==> src/rtl/apb_m_if.sv <==
// APB requester: single valid/ready command in, IDLE->SETUP->ACCESS on APB, one-cycle response strobe out.
// Latency 3 cycles minimum (accept, SETUP, ACCESS) plus pready wait states; req_ready only in IDLE, no buffering.
// Optional ACCESS timeout under `APB_M_TIMEOUT_EN (abort after TIMEOUT_CYCLES wait cycles, rsp_err=1).
module apb_m_if #(
  parameter int ADDR_WIDTH     = 32,
  parameter int DATA_WIDTH     = 32,
  parameter int TIMEOUT_CYCLES = 16
) (
  input  logic                  pclk,
  input  logic                  presetn,
  input  logic                  req_valid,
  output logic                  req_ready,
  input  logic                  req_write,
  input  logic [ADDR_WIDTH-1:0] req_addr,
  input  logic [DATA_WIDTH-1:0] req_wdata,
  output logic                  rsp_valid,
  output logic [DATA_WIDTH-1:0] rsp_rdata,
  output logic                  rsp_err,
  output logic                  psel,
  output logic                  penable,
  output logic                  pwrite,
  output logic [ADDR_WIDTH-1:0] paddr,
  output logic [DATA_WIDTH-1:0] pwdata,
  input  logic [DATA_WIDTH-1:0] prdata,
  input  logic                  pready
);

  if (TIMEOUT_CYCLES < 1) begin : g_timeout_chk
    $error("apb_m_if: TIMEOUT_CYCLES must be >= 1");
  end

  typedef enum logic [1:0] {
    IDLE   = 2'b00,
    SETUP  = 2'b01,
    ACCESS = 2'b10,
    UNUSED = 2'b11
  } state_t;

  state_t                  state, state_nxt;
  logic                    psel_nxt, penable_nxt, pwrite_nxt, rsp_valid_nxt;
  logic [ADDR_WIDTH-1:0]   paddr_nxt;
  logic [DATA_WIDTH-1:0]   pwdata_nxt, rsp_rdata_nxt;

`ifdef APB_M_TIMEOUT_EN
  localparam int CNT_W = $clog2(TIMEOUT_CYCLES + 1);
  logic [CNT_W-1:0] wait_cnt, wait_cnt_nxt, wait_inc;
  logic             rsp_err_nxt;

  assign wait_inc = wait_cnt + CNT_W'(1);
`else
  assign rsp_err = 1'b0;
`endif

  assign req_ready = (state == IDLE);

  always_ff @(posedge pclk or negedge presetn) begin
    if (!presetn) begin
      state <= IDLE;
    end else begin
      state <= state_nxt;
    end
  end

  always_comb begin
    state_nxt     = state;
    psel_nxt      = psel;
    penable_nxt   = penable;
    pwrite_nxt    = pwrite;
    paddr_nxt     = paddr;
    pwdata_nxt    = pwdata;
    rsp_valid_nxt = 1'b0;
    rsp_rdata_nxt = rsp_rdata;
`ifdef APB_M_TIMEOUT_EN
    rsp_err_nxt   = rsp_err;
    wait_cnt_nxt  = wait_cnt;
`endif
    case (state)
      IDLE: begin
        psel_nxt    = 1'b0;
        penable_nxt = 1'b0;
        if (req_valid) begin
          pwrite_nxt = req_write;
          paddr_nxt  = req_addr;
          pwdata_nxt = req_wdata;
          psel_nxt   = 1'b1;
          state_nxt  = SETUP;
        end
      end
      SETUP: begin
        psel_nxt    = 1'b1;
        penable_nxt = 1'b1;
        state_nxt   = ACCESS;
`ifdef APB_M_TIMEOUT_EN
        wait_cnt_nxt = '0;
`endif
      end
      ACCESS: begin
        psel_nxt    = 1'b1;
        penable_nxt = 1'b1;
        // Completion has priority over a timeout landing on the same edge.
        if (pready) begin
          psel_nxt      = 1'b0;
          penable_nxt   = 1'b0;
          rsp_valid_nxt = 1'b1;
          rsp_rdata_nxt = pwrite ? '0 : prdata;
          state_nxt     = IDLE;
`ifdef APB_M_TIMEOUT_EN
          rsp_err_nxt   = 1'b0;
`endif
        end
`ifdef APB_M_TIMEOUT_EN
        else if (wait_inc == CNT_W'(TIMEOUT_CYCLES)) begin
          psel_nxt      = 1'b0;
          penable_nxt   = 1'b0;
          rsp_valid_nxt = 1'b1;
          rsp_rdata_nxt = '0;
          rsp_err_nxt   = 1'b1;
          state_nxt     = IDLE;
        end else begin
          wait_cnt_nxt = wait_inc;
        end
`endif
      end
      default: begin
        psel_nxt    = 1'b0;
        penable_nxt = 1'b0;
        state_nxt   = IDLE;
      end
    endcase
  end

  always_ff @(posedge pclk or negedge presetn) begin
    if (!presetn) begin
      psel      <= 1'b0;
      penable   <= 1'b0;
      pwrite    <= 1'b0;
      paddr     <= '0;
      pwdata    <= '0;
      rsp_valid <= 1'b0;
      rsp_rdata <= '0;
    end else begin
      psel      <= psel_nxt;
      penable   <= penable_nxt;
      pwrite    <= pwrite_nxt;
      paddr     <= paddr_nxt;
      pwdata    <= pwdata_nxt;
      rsp_valid <= rsp_valid_nxt;
      rsp_rdata <= rsp_rdata_nxt;
    end
  end

`ifdef APB_M_TIMEOUT_EN
  always_ff @(posedge pclk or negedge presetn) begin
    if (!presetn) begin
      rsp_err  <= 1'b0;
      wait_cnt <= '0;
    end else begin
      rsp_err  <= rsp_err_nxt;
      wait_cnt <= wait_cnt_nxt;
    end
  end
`endif

endmodule
==> config.mk <==
export PLATFORM = ihp-sg13g2
export DESIGN_NAME = apb_m_if
export DESIGN_NICKNAME = d
export VERILOG_FILES = /design/src/rtl/apb_m_if.sv
export SDC_FILE = /design/constraint.sdc
export NUM_CORES = 1
export LEC_CHECK = 0
export ABC_AREA = 1
export BUFFER_PORTS_ARGS = -buffer_cell sg13g2_buf_2
export CAP_MARGIN = 20
export CORE_ASPECT_RATIO = 0.75
export CORE_MARGIN = 25
export CORE_UTILIZATION = 49
export CTS_CLUSTER_DIAMETER = 150
export DETAILED_ROUTE_END_ITERATION = 10
export PLACE_DENSITY_LB_ADDON = 0.1
export SYNTH_ARGS = -nofsm -noshare
export SYNTH_HDL_FRONTEND = slang
export SYNTH_SLANG_ARGS = --single-unit
==> constraint.sdc <==
create_clock -name pclk -period 1 [get_ports pclk]
set_clock_uncertainty 0.05 [all_clocks]
set_input_delay 0.15 -clock pclk [delete_from_list [all_inputs] [get_ports pclk]]
set_output_delay 0.15 -clock pclk [all_outputs]
set_load 0.02 [all_outputs]
==> ihp-sg13g2_excerpts/config.mk <==
# From ihp-sg13g2/config.mk (excerpt)
# A value set with ?= is a default, which the design's own settings replace.
export DONT_USE_CELLS += \
sg13g2_lgcp_1 \
sg13g2_sighold \
sg13g2_slgcp_1 \
sg13g2_dfrbp_2
export MIN_ROUTING_LAYER    ?= Metal2
export MAX_ROUTING_LAYER    ?= Metal5
==> ihp-sg13g2_excerpts/tech.lef <==
# From ihp-sg13g2/lef/sg13g2_tech.lef (excerpt)
LAYER Metal2
  TYPE ROUTING ;
  DIRECTION VERTICAL ;
  PITCH 0.48 ;
  WIDTH 0.20 ;
END Metal2
LAYER Metal3
  TYPE ROUTING ;
  DIRECTION HORIZONTAL ;
  PITCH 0.42 ;
  WIDTH 0.20 ;
END Metal3
LAYER Metal4
  TYPE ROUTING ;
  DIRECTION VERTICAL ;
  PITCH 0.48 ;
  WIDTH 0.20 ;
END Metal4
LAYER Metal5
  TYPE ROUTING ;
  DIRECTION HORIZONTAL ;
  PITCH 0.42 ;
  WIDTH 0.20 ;
END Metal5
# From ihp-sg13g2/lef/sg13g2_stdcell.lef (excerpt)
SITE CoreSite
  CLASS CORE ;
  SIZE 0.48 BY 3.78 ;
END CoreSite
==> ihp-sg13g2_excerpts/setRC.tcl <==
# From ihp-sg13g2/setRC.tcl (excerpt)
# Resistance in kohm and capacitance in pF, per um of wire. Final timing uses extracted values instead.
set_layer_rc -layer Metal2 -resistance 2.53519E-03 -capacitance 1.69121E-04
set_layer_rc -layer Metal3 -resistance 1.54329E-03 -capacitance 1.82832E-04
set_layer_rc -layer Metal4 -resistance 6.31424E-04 -capacitance 1.66454E-04
set_layer_rc -layer Metal5 -resistance 6.84051E-04 -capacitance 8.57431E-05
set_wire_rc -signal -resistance 2.07259E-03 -capacitance 1.73072E-04
set_wire_rc -clock -resistance 2.48603E-03 -capacitance 1.44812E-04
==> ihp-sg13g2_excerpts/cells.lib <==
/* Parts of the Liberty data used for synthesis and timing (excerpt, values as in the source). It
   holds, for a selection of cell families, the type with the most instances after synthesis of the
   first run. Some cells of the worst setup path after synthesis of the first run are included.
   Delay tables are given for some arcs of that path, cut to the rows and columns near its slews and
   loads. Other cells, attributes and tables are omitted. */
/* ihp-sg13g2/lib/sg13g2_stdcell_typ_1p20V_25C.lib */
library (sg13g2_stdcell_typ_1p20V_25C) {
  delay_model : table_lookup;
  capacitive_load_unit (1,pf);
  leakage_power_unit : "1pW";
  time_unit : "1ns";
  voltage_unit : "1V";
  input_threshold_pct_fall : 50;
  input_threshold_pct_rise : 50;
  nom_temperature : 25;
  nom_voltage : 1.2;
  output_threshold_pct_fall : 50;
  output_threshold_pct_rise : 50;
  slew_lower_threshold_pct_fall : 20;
  slew_lower_threshold_pct_rise : 20;
  slew_upper_threshold_pct_fall : 80;
  slew_upper_threshold_pct_rise : 80;
  operating_conditions (sg13g2_stdcell_typ_1p20V_25C) {
    process : 1;
    temperature : 25;
    voltage : 1.2;
  }
  lu_table_template (TIMING_DELAY_7x7ds1) {
    variable_1 : input_net_transition;
    variable_2 : total_output_net_capacitance;
  }
  cell (sg13g2_buf_1) {
    area : 7.2576;
    cell_leakage_power : 110.317;
    pin (X) {
      direction : "output";
      function : "A";
      timing () {
        related_pin : "A";
        timing_sense : positive_unate;
        timing_type : combinational;
        cell_rise (TIMING_DELAY_7x7ds1) {
          index_1 ("0.0186, 0.0966, 0.174");
          index_2 ("0.0234, 0.039");
          values ( \
            "0.115315, 0.158891", \
            "0.149228, 0.192875", \
            "0.170779, 0.214343" \
          );
        }
      }
    }
    pin (A) {
      direction : "input";
      capacitance : 0.00226339;
    }
  }
  cell (sg13g2_buf_2) {
    area : 9.072;
    pin (X) {
      direction : "output";
      function : "A";
      timing () {
        related_pin : "A";
        timing_sense : positive_unate;
        timing_type : combinational;
        cell_rise (TIMING_DELAY_7x7ds1) {
          index_1 ("0.0186, 0.0966, 0.174");
          index_2 ("0.001, 0.0468");
          values ( \
            "0.0560683, 0.126202", \
            "0.0935084, 0.164723", \
            "0.117733, 0.190429" \
          );
        }
      }
    }
    pin (A) {
      direction : "input";
      capacitance : 0.00261926;
    }
  }
  cell (sg13g2_dfrbpq_1) {
    area : 48.9888;
    cell_leakage_power : 510.516;
    pin (Q) {
      direction : "output";
      function : "IQ";
      timing () {
        related_pin : "CLK";
        timing_sense : non_unate;
        timing_type : rising_edge;
        cell_fall (TIMING_DELAY_7x7ds1) {
          index_1 ("0.0186, 0.0966");
          index_2 ("0.001, 0.0234, 0.039");
          values ( \
            "0.154285, 0.209118, 0.243731", \
            "0.191894, 0.246853, 0.281603" \
          );
        }
      }
    }
    pin (CLK) {
      direction : "input";
      capacitance : 0.00276968;
    }
    pin (D) {
      direction : "input";
      capacitance : 0.00141962;
    }
    pin (RESET_B) {
      direction : "input";
      capacitance : 0.00508666;
    }
    ff (IQ,IQN) {
      clear : "RESET_B'";
      clocked_on : "CLK";
      next_state : "D";
    }
  }
  cell (sg13g2_inv_1) {
    area : 5.4432;
    cell_leakage_power : 63.0032;
    pin (Y) {
      direction : "output";
      function : "!(A)";
    }
    pin (A) {
      direction : "input";
      capacitance : 0.00286745;
    }
  }
  cell (sg13g2_nand2_1) {
    area : 7.2576;
    cell_leakage_power : 81.2456;
    pin (Y) {
      direction : "output";
      function : "!(A*B)";
      timing () {
        related_pin : "B";
        timing_sense : negative_unate;
        timing_type : combinational;
        cell_rise (TIMING_DELAY_7x7ds1) {
          index_1 ("0.0186, 0.0966");
          index_2 ("0.001, 0.0234, 0.039");
          values ( \
            "0.0264791, 0.090237, 0.133536", \
            "0.0522366, 0.133473, 0.178013" \
          );
        }
      }
    }
    pin (A) {
      direction : "input";
      capacitance : 0.00288593;
    }
    pin (B) {
      direction : "input";
      capacitance : 0.00297812;
    }
  }
  cell (sg13g2_nand3_1) {
    area : 9.072;
    pin (Y) {
      direction : "output";
      function : "!(A*B*C)";
      timing () {
        related_pin : "A";
        timing_sense : negative_unate;
        timing_type : combinational;
        cell_fall (TIMING_DELAY_7x7ds1) {
          index_1 ("0.0966, 0.174, 0.3294");
          index_2 ("0.001, 0.0234, 0.039");
          values ( \
            "0.0694206, 0.217081, 0.310674", \
            "0.0856332, 0.252329, 0.347774", \
            "0.108146, 0.311207, 0.416124" \
          );
        }
      }
    }
    pin (A) {
      direction : "input";
      capacitance : 0.00287977;
    }
    pin (B) {
      direction : "input";
      capacitance : 0.00300949;
    }
    pin (C) {
      direction : "input";
      capacitance : 0.00297917;
    }
  }
  cell (sg13g2_nor2_2) {
    area : 10.8864;
    pin (Y) {
      direction : "output";
      function : "!(A+B)";
      timing () {
        related_pin : "B";
        timing_sense : negative_unate;
        timing_type : combinational;
        cell_rise (TIMING_DELAY_7x7ds1) {
          index_1 ("0.0186, 0.0966");
          index_2 ("0.001, 0.0234");
          values ( \
            "0.0310609, 0.0993172", \
            "0.0515849, 0.133242" \
          );
        }
      }
    }
    pin (A) {
      direction : "input";
      capacitance : 0.00580332;
    }
    pin (B) {
      direction : "input";
      capacitance : 0.00560432;
    }
  }
  cell (sg13g2_nor2b_1) {
    area : 9.072;
    cell_leakage_power : 130.258;
    pin (Y) {
      direction : "output";
      function : "!(A+!B_N)";
    }
    pin (A) {
      direction : "input";
      capacitance : 0.00292348;
    }
    pin (B_N) {
      direction : "input";
      capacitance : 0.00226593;
    }
  }
}
== Word level (Yosys, flattened, before mapping) ==
Cells that the tools add are included.
Word-level totals
  register bits: 102
  bits of input ports: 101
  output and inout port bits: 102
Operators by class
  equal/unequal tests: 4
  mux-type cells: 10
  reductions and logical operators: 4
Operator list (count)
  $mux 32: 1
  $pmux 2 s3: 1
  $reduce_and 2->1: 3
  $mux 1: 4
  $mux 2: 2
  $ne 2x2->1 const B: 2
  $pmux 1 s3: 1
  $eq 2x1->1 const B: 1
  $eq 2x2->1 const B: 1
  $logic_not 2->1: 1
  $pmux 1 s2: 1

== Logic depth before layout (Yosys ltp) ==
Gate-level depths: netlist of the first run.
  depth after elaboration: 3
  depth in mapped cells: 6
  gate-level depth less buffers: 4

== Worst setup path after synthesis of the first run ==
No wires, ideal clock.
  path type: flip-flop to flip-flop
  from: register state[1]
  to: register paddr[0]
  data arrival time: 0.658 ns
  path slack: 0.173 ns
  cell stages (with the launch flop): 6
  period minus slack after synthesis: 0.827 ns
  cells stage by stage: dfrbpq_1 -> nor2_2 -> buf_2 -> buf_1 -> nand3_1 -> nand2_1
On the way
  word-level cells in the longest chain between the ends: 2
RTL lines
  start: declaration: line 39  | state_t state, state_nxt;
  start signal: assignment: line 60  | state <= state_nxt;
  $logic_not 2->1: line 77  | case (state)
  $reduce_and 2->1 (no line)
  end signal: assignment: line 145  | paddr <= paddr_nxt;
  end: declaration: line 22  | output logic [ADDR_WIDTH-1:0] paddr,
Every way passes these cells.
A chain may end at the register's enable or synchronous reset.

== Worst setup path in the final report of the first run ==
  from: register state[0]
  to: output port req_ready
On the way
  word-level cells in the longest chain between the ends: 1
RTL lines
  $logic_not 2->1: line 54  | assign req_ready = (state == IDLE);
  end: declaration: line 12  | output logic req_ready,
Every way passes these cells.

== Use of the excerpt's cells after synthesis of the first run ==
Instances and area
  nand2_1: count 230, area 1669.2 um^2
  dfrbpq_1: count 102, area 4996.9 um^2
  nand3_1: count 67, area 607.8 um^2
  nor2b_1: count 33, area 299.4 um^2
  buf_1: count 26, area 188.7 um^2
  buf_2: count 8, area 72.6 um^2
  inv_1: count 2, area 10.9 um^2
  nor2_2: count 1, area 10.9 um^2
  types not in the excerpt (3): count 3, area 29.0 um^2
  total: count 472, area 7885.4 um^2

== Worst setup path after synthesis of the first run, arc by arc ==
No wires, ideal clock.
Start of the path
  path type: flip-flop to flip-flop
  launch clock arrival: 0.0000 ns
Arc by arc
  dfrbpq_1: timing arc CLK to Q, edge in and out rise to fall, input slew 0.0000 ns, load 0.0163 pF, cell delay 0.1827 ns
  nor2_2: timing arc B to Y, edge in and out fall to rise, input slew 0.0583 ns, load 0.0102 pF, cell delay 0.0723 ns
  buf_2: timing arc A to X, edge in and out rise to rise, input slew 0.0658 ns, load 0.0267 pF, cell delay 0.1184 ns
  buf_1: timing arc A to X, edge in and out rise to rise, input slew 0.0660 ns, load 0.0292 pF, cell delay 0.1520 ns
  nand3_1: timing arc A to Y, edge in and out rise to fall, input slew 0.1271 ns, load 0.0029 pF, cell delay 0.0887 ns
  nand2_1: timing arc B to Y, edge in and out fall to rise, input slew 0.0672 ns, load 0.0014 pF, cell delay 0.0439 ns
End of the path
  data arrival time: 0.6580 ns
  required time: 0.8312 ns
  path slack: 0.1733 ns

==> reports/metrics.yaml, run 1 <==
status:
  status: "finished, violations left"
  violations: "max-fanout violations, negative setup slack"
logic_synthesis:
  yosysMostFrequentCell: "nand2_1"
  synth_top_cell_area_share: 0.634
  synth-seq-cells: 102
  synthTopCellsByCount: "230 x nand2_1, 102 x dfrbpq_1, 67 x nand3_1"
  ys_types: 11
  synth_area_mm2: 0.00789
  netlist_top_cells_area: "dfrbpq_1 63%, nand2_1 21%, nand3_1 7.7%"
  synth_nets: 573
  yosys_warnings: 1
  syn_inst: 472
  yosysTopAreaCell: "dfrbpq_1"
  synth_seq_area_share: 0.634
  synth_flop_cell: "dfrbpq_1"
  synth.avg_cell_area_um2: 16.7
critical_path:
  cp_data_arrival_time_ns: 0.81
  end_kind: "output pin"
  criticalPathCategory: "flip-flop to output pin"
  max_stage_delay_ns: 0.19
  cp_slowest_cell: "dfrbpq_1"
  worst_setup_path_start_kind: "flip-flop"
  cp.required_ns: 0.80
  cpMostUsedCell: "buf_16"
  path_max_fanout: 6
  r2r_slack_ns: 0.01
  crit_path_cell_trace: "nor2_2 > buf_8 > buf_16 > buf_16"
route:
  num_vias: 4315
  drt_pass1_iterations: 5
  wl_metal2_um: 12500
  drc_errors: 0
  routed.top_layer: "Metal5"
  dr_wl_metal4_um: 682
  antenna_left: 0
  wire_per_inst_um: 28.4
  drt_iter0_markers: 215
  drt-total-wl_um: 22900
  wl_metal3_um: 9620
  vias_per_cell: 5.36
finish:
  diodes: 0
  final_nets: 898
  n_fill_cell: 619
  drive_above_1_share: 0.322
  area_growth_pct: 54.6
floorplan:
  start_util: 0.511
  ios: 203
  fp-row-count: 28
  nWellTaps: 0
  die_w_um: 196
  fp.dieH_um: 160
  core_area_mm2: 0.0154
  die_area_mm2: 0.0314
clock_network:
  clk_latency_ns: 0.29
  cts.clk_slew.worst_paths_ns: 0.03
  cts_tree: "done"
  cts_sinks: 102
  clock-root-buffer: "buf_8"
  cts_buffer_depth: 2
  numCtsBuffers: 17
  cts.htree.levels: 4
power_and_ir_drop:
  leakage_uw: 0.321
  p_per_area_mw_per_mm2: 1500
  ir_worst_vdd_v: 0.0241
  finalPower_uw: 18300
sta:
  drv_fanout: 1
  slew_headroom: 0.913
  finalCritPeriodShare: 1.01
  fin_crit_ns: 1.01
  setup-violations-final: 1
  fmax_ghz: 0.995
  tns_ns: -0.00523
  final_max_slew_viol_count: 0
  hold_violations: 0
  setup_ws_ns: -0.00523
  rsz0062_at_grt: "true"
  worst_pin_slew_ns: 0.219
grt:
  grt_pass1_wl_um: 33400
  grt_max_degree: 17
  grt_pass1_vias: 4470
  track_usage: 0.0951
  grt_antenna_before_repair: 0
  grt.overflow.total: 0
placed_design:
  gp_congestion: 0.581
  io_buffers: 201
  place_hpwl_um: 16800
run:
  drv_cap: 0
worst_hold_path:
  hp-class: "input pin to flip-flop"
==> logic make-up after synthesis <==
group | Yosys count | share of synthesized area
and+or+nand+nor | 333 | 0.331
DFF | 102 | 0.634
buffers and inverters | 36 | 0.0345
other | 1 | 0.000920
==> metal layers <==
metal / vias up / track usage
Metal5: - / 0
Metal4: 6 / 0.00684
Metal3: 86 / 0.144
Metal2: 1996 / 0.241
Metal1: 2227 / -
==> power breakdown <==
group	internal [µW]	switching [µW]	total, µW
logic	2430	3330	5760
clock network	2420	1210	3640
registers	8180	674	8860
==> area by class of cell <==
| cell class | count | area [µm²] | share of cell area |
|---|---|---|---|
| clock buffer | 17 | 749 | 0.0615 |
| tie | 1 | 7.26 | 0.000595 |
| multi-input combinational | 333 | 2610 | 0.214 |
| timing repair buffer | 340 | 3760 | 0.308 |
| inverter | 2 | 10.9 | 0.000893 |
| clock inverter | 10 | 54.4 | 0.00446 |
| sequential | 102 | 5000 | 0.410 |
==> repair_timing <==
item,4_1_cts,5_1_grt
resized for setup,11,12
endpoints found under the hold margin,62,1
hold buffers,62,1
setup buffers,1,6
pin swaps,1,1
endpoints found under the setup margin,2,56
==> sequential cells by signal, indices dropped and copies added (netlist names) <==
| name | count |
|---|---|
| paddr | 32 |
| penable | 1 |
| psel | 1 |
| pwdata | 32 |
| pwrite | 1 |
| rsp_rdata | 32 |
| rsp_valid | 1 |
| state | 2 |
==> final timing paths <==
kind,start,to,cells after the start
max reg2reg,state[0],pwdata[26],6
max in group asynchronous,presetn,pwdata[7],2
max,state[0],req_ready,4
min,req_addr[15],paddr[15],3
min in group asynchronous,presetn,pwdata[8],1
min reg2reg,pwdata[5],pwdata[5],2
==> critical path, delay by kind of cell, from the launching register on <==
kind	cells	cell delay (ns)
flops	1	0.19
buf+inv	3	0.23
simple gates	1	0.09
==> stage by stage <==
stage / area [µm²] / util / cells / hold slack (ns) / setup WS, ns
2_1_floorplan: 7890 / - / 472 / 0.197 / 0.173
3_3_place_gp: 10200 / 0.660 / 709 / 0.224 / 0.0733
3_5_place_dp: 10200 / 0.660 / 709 / 0.229 / 0.0558
4_1_cts: 12100 / 0.783 / 799 / 0.000421 / -0.0318
5_1_grt: 12200 / 0.789 / 805 / 0.00947 / -0.0520
6_report: 12200 / 0.789 / 805 / 0.0113 / -0.00523
==> cell usage in the layout (no fill, tap or decap) <==
master         instances
tielo                  1
buf_16                18
dfrbpq_2               2
dfrbpq_1             100
buf_1                 39
nand3b_1               1
nor2b_1               33
nand2_2                1
nand2b_1               1
nand2_1              229
nor2_2                 1
dlygate4sd3_1         63
buf_2                212
nand3_1               67
inv_1                 12
buf_8                 10
buf_4                 15
Note: power is estimated with default switching activity, not from simulation.
==> run 2, diff against run 1 <==
- CORE_MARGIN: 25 -> 35
- HOLD_SLACK_MARGIN: unset -> 0.15
==> run 2 against run 1 <==
Against the previous run:
- the flow finishes with violations (max-fanout violations)
- sequential power about the same
- clock power is essentially flat
- hold slack better by 0.17 ns
- total power increased by 2.1%
- largest power group unchanged
==> reports/metrics.yaml, run 2 (same netlist as run 1, synthesis figures left out) <==
floorplan:
  start_util: 0.509  # was 0.511
  die_area_mm2: 0.0389  # was 0.0314 mm²
  fp.dieH_um: 180  # was 160 µm
  ios: 203  # unchanged
  nWellTaps: 0  # unchanged
  core_area_mm2: 0.0155  # was 0.0154 mm²
  die_w_um: 216  # was 196 µm
  fp-row-count: 28  # unchanged
clock_network:
  cts_sinks: 102  # unchanged
  numCtsBuffers: 17  # unchanged
  clk_latency_ns: 0.29  # about the same
  cts_tree: "done"  # unchanged
  clock-root-buffer: "buf_8"  # unchanged
  cts.clk_slew.worst_paths_ns: 0.03  # about the same
  cts.htree.levels: 4  # unchanged
  cts_buffer_depth: 2  # unchanged
route:
  drc_errors: 0  # unchanged
  num_vias: 4476  # was 4315
  antenna_left: 0  # unchanged
  wire_per_inst_um: 30.1  # was 28.4 µm
  wl_metal3_um: 10700  # was 9620 µm
  vias_per_cell: 5.28  # was 5.36
  routed.top_layer: "Metal4"  # was Metal5
  wl_metal2_um: 14100  # was 12500 µm
  drt_iter0_markers: 236  # was 215
  dr_wl_metal4_um: 769  # was 682 µm
  drt-total-wl_um: 25500  # was 22900 µm
  drt_pass1_iterations: 4  # was 5
critical_path:
  cp_num_buf_inv: 3  # unchanged
  max_stage_delay_ns: 0.19  # about the same
  worst_setup_path_start_kind: "flip-flop"  # unchanged
  r2r-start: "state[0]"  # unchanged
  r2r_slack_ns: 0.02  # was 0.01 ns
  cp.required_ns: 0.80  # about the same
  cp_data_arrival_time_ns: 0.80  # was 0.81 ns
  timing.rr.end: "paddr[24]"  # was pwdata[26]
  path_max_fanout: 5  # was 6
  criticalPathCategory: "flip-flop to output pin"  # unchanged
  crit_path_cell_trace: "nor2_2 > buf_8 > buf_16 > buf_16"  # unchanged
  cp_slowest_cell: "dfrbpq_2"  # was dfrbpq_1
  cpMostUsedCell: "buf_16"  # unchanged
  crit_family: "buffers and inverters"  # unchanged
  end_kind: "output pin"  # unchanged
  rr_worst_depth: 7  # was 6
sta:
  finalCritPeriodShare: 0.999  # was 1.01
  fmax_ghz: 1.00  # was 0.995 GHz
  fin_crit_ns: 0.999  # was 1.01 ns
  setup-violations-final: 0  # was 1
  hold_violations: 0  # unchanged
  slew_headroom: 0.901  # was 0.913
  worst_pin_slew_ns: 0.249  # was 0.219 ns
  final_max_slew_viol_count: 0  # unchanged
  drv_fanout: 1  # unchanged
  tns_ns: 0  # was -0.00523 ns
  rsz0062_at_grt: "true"  # unchanged
grt:
  grt_antenna_before_repair: 0  # unchanged
  grt_max_degree: 17  # unchanged
  grt_pass1_wl_um: 36000  # was 33400 µm
  track_usage: 0.0831  # was 0.0951
  grt_pass1_vias: 4620  # was 4470
  grt.overflow.total: 0  # unchanged
power_and_ir_drop:
  finalPower_uw: 18600  # was 18300 µW
  leakage_uw: 0.303  # was 0.321 µW
  p_per_area_mw_per_mm2: 1450  # was 1500 mW/mm²
  ir_worst_vdd_v: 0.0354  # was 0.0241 V
worst_hold_path:
  min_to: "paddr[26]"  # was paddr[15]
  hold_start: "req_valid"  # was req_addr[15]
  hold_depth: 4  # was 3
  hp-class: "input pin to flip-flop"  # unchanged
finish:
  reg_top3: "paddr: 32 flops, pwdata: 32 flops, rsp_rdata: 32 flops"  # unchanged
  final_common_cell: "nand2_1"  # unchanged
  final_cell_mix: "229 x nand2_1, 218 x buf_2, 100 x dfrbpq_1, 99 x dlygate4sd3_1, 67 x nand3_1"  # was 229 x nand2_1, 212 x buf_2, 100 x dfrbpq_1, 67 x nand3_1, 63 x dlygate4sd3_1
  final_nets: 940  # was 898
  diodes: 0  # unchanged
  area_growth_pct: 62.5  # was 54.6%
  drive_above_1_share: 0.306  # was 0.322
  n_fill_cell: 562  # was 619
run:
  drv_cap: 0  # unchanged
placed_design:
  gp_congestion: 0.578  # was 0.581
  place_hpwl_um: 19000  # was 16800 µm
  io_buffers: 201  # unchanged
status:
  status: "finished, violations left"  # unchanged
  violations: "max-fanout violations"  # was max-fanout violations, negative setup slack
run 2: cell types whose count changed in the layout (fill, tap and decap cells not counted), sizes merged:
cell / previous run / this run
dlygate4sd3: 63 / 99
buf: 294 / 300
run 2: repair_timing:
item | 4_1_cts | 5_1_grt
setup endpoints to repair | 1 | 88
setup buffers | 2 | 4
pin swaps | 1 | 5
resized for setup | 17 | 20
hold buffers | 99 | 0
endpoints found under the hold margin | 107 | 0
run 2: per-stage QoR:
step	worst slack (ns)	utilization	std cells	hold WS, ns	instance area, µm²
after floorplan	0.173	-	472	0.197	7890
after global placement	0.0678	0.653	714	0.225	10100
after detailed placement	0.0210	0.654	715	0.228	10100
after CTS	-0.0155	0.818	843	0.160	12700
after global routing	-0.0349	0.827	847	0.194	12800
final	0.00147	0.827	847	0.186	12800
run 2: worst min-delay path, cell delays in order:
cell	delay [ns]
buf_2	0.10
buf_1	0.13
nand3_1	0.06
nand2_1	0.05
run 2: worst max path at each step:
stage / from / to / cells past startpoint
after CTS: state[1] / paddr[20] / 7
after floorplan: state[1] / paddr[0] / 5
after global routing: state[0] / req_ready / 4
after global placement: state[0] / rsp_rdata[23] / 6
final: state[0] / req_ready / 4
after detailed placement: state[1] / paddr[15] / 6
run 2: routing by layer:
layer,track usage,up-vias
Metal3,0.126,115
Metal2,0.216,2053
Metal4,0.00114,0
Metal5,0,-
Metal1,-,2308
run 2: final cells by class:
class	instances	area [µm²]	share of cell area
sequential	102	5000	0.390
timing repair buffer	382	4380	0.342
multi-input combinational	333	2620	0.204
clock buffer	17	749	0.0585
clock inverter	10	54.4	0.00425
inverter	2	10.9	0.000849
tie	1	7.26	0.000566
run 2: where the power goes:
part | internal, µW | switching, µW
combinational | 2670 | 3490
clock | 2420 | 1200
sequential | 8180 | 675
==> run 3, diff against run 2 <==
- CORE_UTILIZATION: 49 -> 50
- CTS_BUF_LIST: unset -> sg13g2_buf_8
- SLEW_MARGIN: unset -> 5
==> run 3 against run 2 <==
Against the previous run:
- critical path depth up 2
- combinational power is essentially flat
- die area shrank 1.3%
- fmax is 3.5% higher
- clock-buffer cell count unchanged
- sequential share of layout area is 1.1 points higher
- clock power decreased by 37%
- sequential power about the same
- sequential cell count is the same
- the flow still finishes with violations (max-fanout violations)
- setup slack improved by 0.034 ns
- hold slack got worse by 0.075 ns
- total power is 7.1% lower
- critical endpoint is now paddr[14]
==> reports/metrics.yaml, run 3 (same netlist as run 1, synthesis figures left out) <==
finish:
  reg_top3: "paddr: 32 flops, pwdata: 32 flops, rsp_rdata: 32 flops"  # unchanged
  diodes: 0  # unchanged
  postLayoutCellArea_mm2: 0.0125  # was 0.0128 mm²
  final_cell_mix: "229 x nand2_1, 216 x buf_2, 99 x dfrbpq_1, 98 x dlygate4sd3_1, 67 x nand3_1"  # was 229 x nand2_1, 218 x buf_2, 100 x dfrbpq_1, 99 x dlygate4sd3_1, 67 x nand3_1
  regArea_mm2: 0.00500  # about the same
  final_common_cell: "nand2_1"  # unchanged
  multi_input_area_mm2: 0.00262  # unchanged
  post_layout_nonfiller_instances: 846  # was 847
  area_growth_pct: 58.0  # was 62.5%
  final_nets: 939  # was 940
  n_fill_cell: 603  # was 562
  drive_above_1_share: 0.306  # about the same
route:
  drc_errors: 0  # unchanged
  wl_metal2_um: 14100  # about the same
  drt_pass1_iterations: 4  # unchanged
  dr_wl_metal4_um: 818  # was 769 µm
  antenna_left: 0  # unchanged
  num_vias: 4484  # was 4476
  wire_per_inst_um: 29.9  # was 30.1 µm
  vias_per_cell: 5.30  # was 5.28
  drt-total-wl_um: 25300  # was 25500 µm
  wl_metal3_um: 10400  # was 10700 µm
  drt_iter0_markers: 220  # was 236
power_and_ir_drop:
  finalPower_uw: 17300  # was 18600 µW
  clockPowerShare: 0.132  # was 0.194
  p_per_area_mw_per_mm2: 1390  # was 1450 mW/mm²
  combPwrFrac: 0.356  # was 0.331
  p_int_uw: 12100  # was 13300 µW
  p_switching_uw: 5180  # was 5360 µW
  ir_worst_vdd_v: 0.0277  # was 0.0354 V
  leakage_uw: 0.298  # was 0.303 µW
  seqPwrFrac: 0.512  # was 0.475
  swShare: 0.299  # was 0.288
critical_path:
  end_kind: "flip-flop"  # was output pin
  worst_setup_path_start_kind: "flip-flop"  # unchanged
  path_max_fanout: 8  # was 5
  criticalPathCategory: "flip-flop to flip-flop"  # was flip-flop to output pin
  cp_data_arrival_time_ns: 1.02  # was 0.80 ns
  cp.required_ns: 1.06  # was 0.80 ns
clock_network:
  cts.htree.levels: 4  # unchanged
  cts_buffer_depth: 2  # unchanged
  cts_hold_buffers: 101  # was 99
  clock-root-buffer: "buf_8"  # unchanged
  cts_sinks: 102  # unchanged
  cts.clk_slew.worst_paths_ns: 0.03  # about the same
  clk_latency_ns: 0.23  # was 0.29 ns
  cts_tree: "done"  # unchanged
  numCtsBuffers: 17  # unchanged
run:
  drv_cap: 0  # unchanged
grt:
  track_usage: 0.0860  # was 0.0831
  grt_antenna_before_repair: 0  # unchanged
  grt.overflow.total: 0  # unchanged
  grt_pass1_vias: 4656  # was 4620
  grt_pass1_wl_um: 36200  # was 36000 µm
  grt_max_degree: 17  # unchanged
floorplan:
  nWellTaps: 0  # unchanged
  fp-row-count: 28  # unchanged
  core_area_mm2: 0.0153  # was 0.0155 mm²
  die_area_mm2: 0.0384  # was 0.0389 mm²
  fp.dieH_um: 179  # was 180 µm
  ios: 203  # unchanged
  start_util: 0.514  # was 0.509
  die_w_um: 215  # was 216 µm
sta:
  setup-violations-final: 0  # unchanged
  hold_violations: 0  # unchanged
  hold_ws_ns: 0.110  # was 0.186 ns
  finalCritPeriodShare: 0.965  # was 0.999
  slew_headroom: 0.912  # was 0.901
  final_max_slew_viol_count: 0  # unchanged
  drv_fanout: 1  # unchanged
  worst_pin_slew_ns: 0.220  # was 0.249 ns
  fin_crit_ns: 0.965  # was 0.999 ns
  rsz0062_at_grt: "true"  # unchanged
  fmax_ghz: 1.04  # was 1.00 GHz
placed_design:
  placed_area_mm2: 0.0101  # about the same
  dp.cells: 715  # unchanged
  io_buffers: 201  # unchanged
  gp_congestion: 0.587  # was 0.578
  place_hpwl_um: 19000  # about the same
worst_hold_path:
  hp-class: "input pin to flip-flop"  # unchanged
status:
  status: "finished, violations left"  # unchanged
  violations: "max-fanout violations"  # unchanged
==> run 3: changes by cell type in the layout (fill, tap and decap cells not counted), sizes merged <==
cell / delta
buf: -1
dlygate4sd2: +1
dlygate4sd3: -1
==> run 3: timing repair <==
action,CTS,global route
cloned,0,0
gates resized for setup,10,24
endpoints found under the hold margin,101,3
setup endpoints to repair,10,53
setup buffers,2,3
pin swaps,1,1
==> run 3: worst paths after layout <==
| check | end | cells past startpoint | slack (ns) | start |
|---|---|---|---|---|
| worst max register to register | paddr[14] | 6 | 0.04 | state[1] |
| worst max-delay path | paddr[14] | 6 | 0.04 | state[1] |
| worst min register to register | rsp_rdata[12] | 2 | 0.24 | rsp_rdata[12] |
| min in group asynchronous | paddr[19] | 2 | 0.23 | presetn |
| max in group asynchronous | pwdata[29] | 3 | 0.38 | presetn |
| worst min-delay path | penable | 3 | 0.11 | pready |
==> run 3: area by class of cell <==
cell class	instances	share of cell area
flip-flops and latches	102	0.401
repair buffers	381	0.351
multi-input cells	333	0.210
clock buffers	17	0.0322
clock inverters	10	0.00437
inverters	2	0.000874
tie cells	1	0.000582
==> run 3: metal layers <==
layer	GRT usage	part of all wire
Metal5	0	0
Metal4	0.00103	0.032
Metal3	0.126	0.41
Metal2	0.228	0.56
==> run 3: per-stage QoR <==
step / setup WS (ns) / TNS, ns / util
after floorplan: 0.173 / 0 / -
after global placement: 0.0929 / 0 / 0.660
after detailed placement: -0.0537 / -0.380 / 0.661
after CTS: 0.00112 / 0 / 0.803
after global routing: -0.0217 / -0.0573 / 0.812
final: 0.0352 / 0 / 0.812
==> run 3: power groups by stage <==
stage	clock network, µW	registers (µW)	logic, µW
after floorplan	0	9790	1630
after global placement	0	8810	5260
after CTS	2310	8840	5840
final	2290	8860	6170
after detailed placement	0	8860	5380
after global routing	2450	8990	6730
==> run 3: worst max-delay path: stages, from the launching register on <==
cell and delay, ns:
dfrbpq_2 0.20, nor2_2 0.10, buf_8 0.11, buf_2 0.12
buf_8 0.11, nand3_1 0.09, nand2_1 0.07
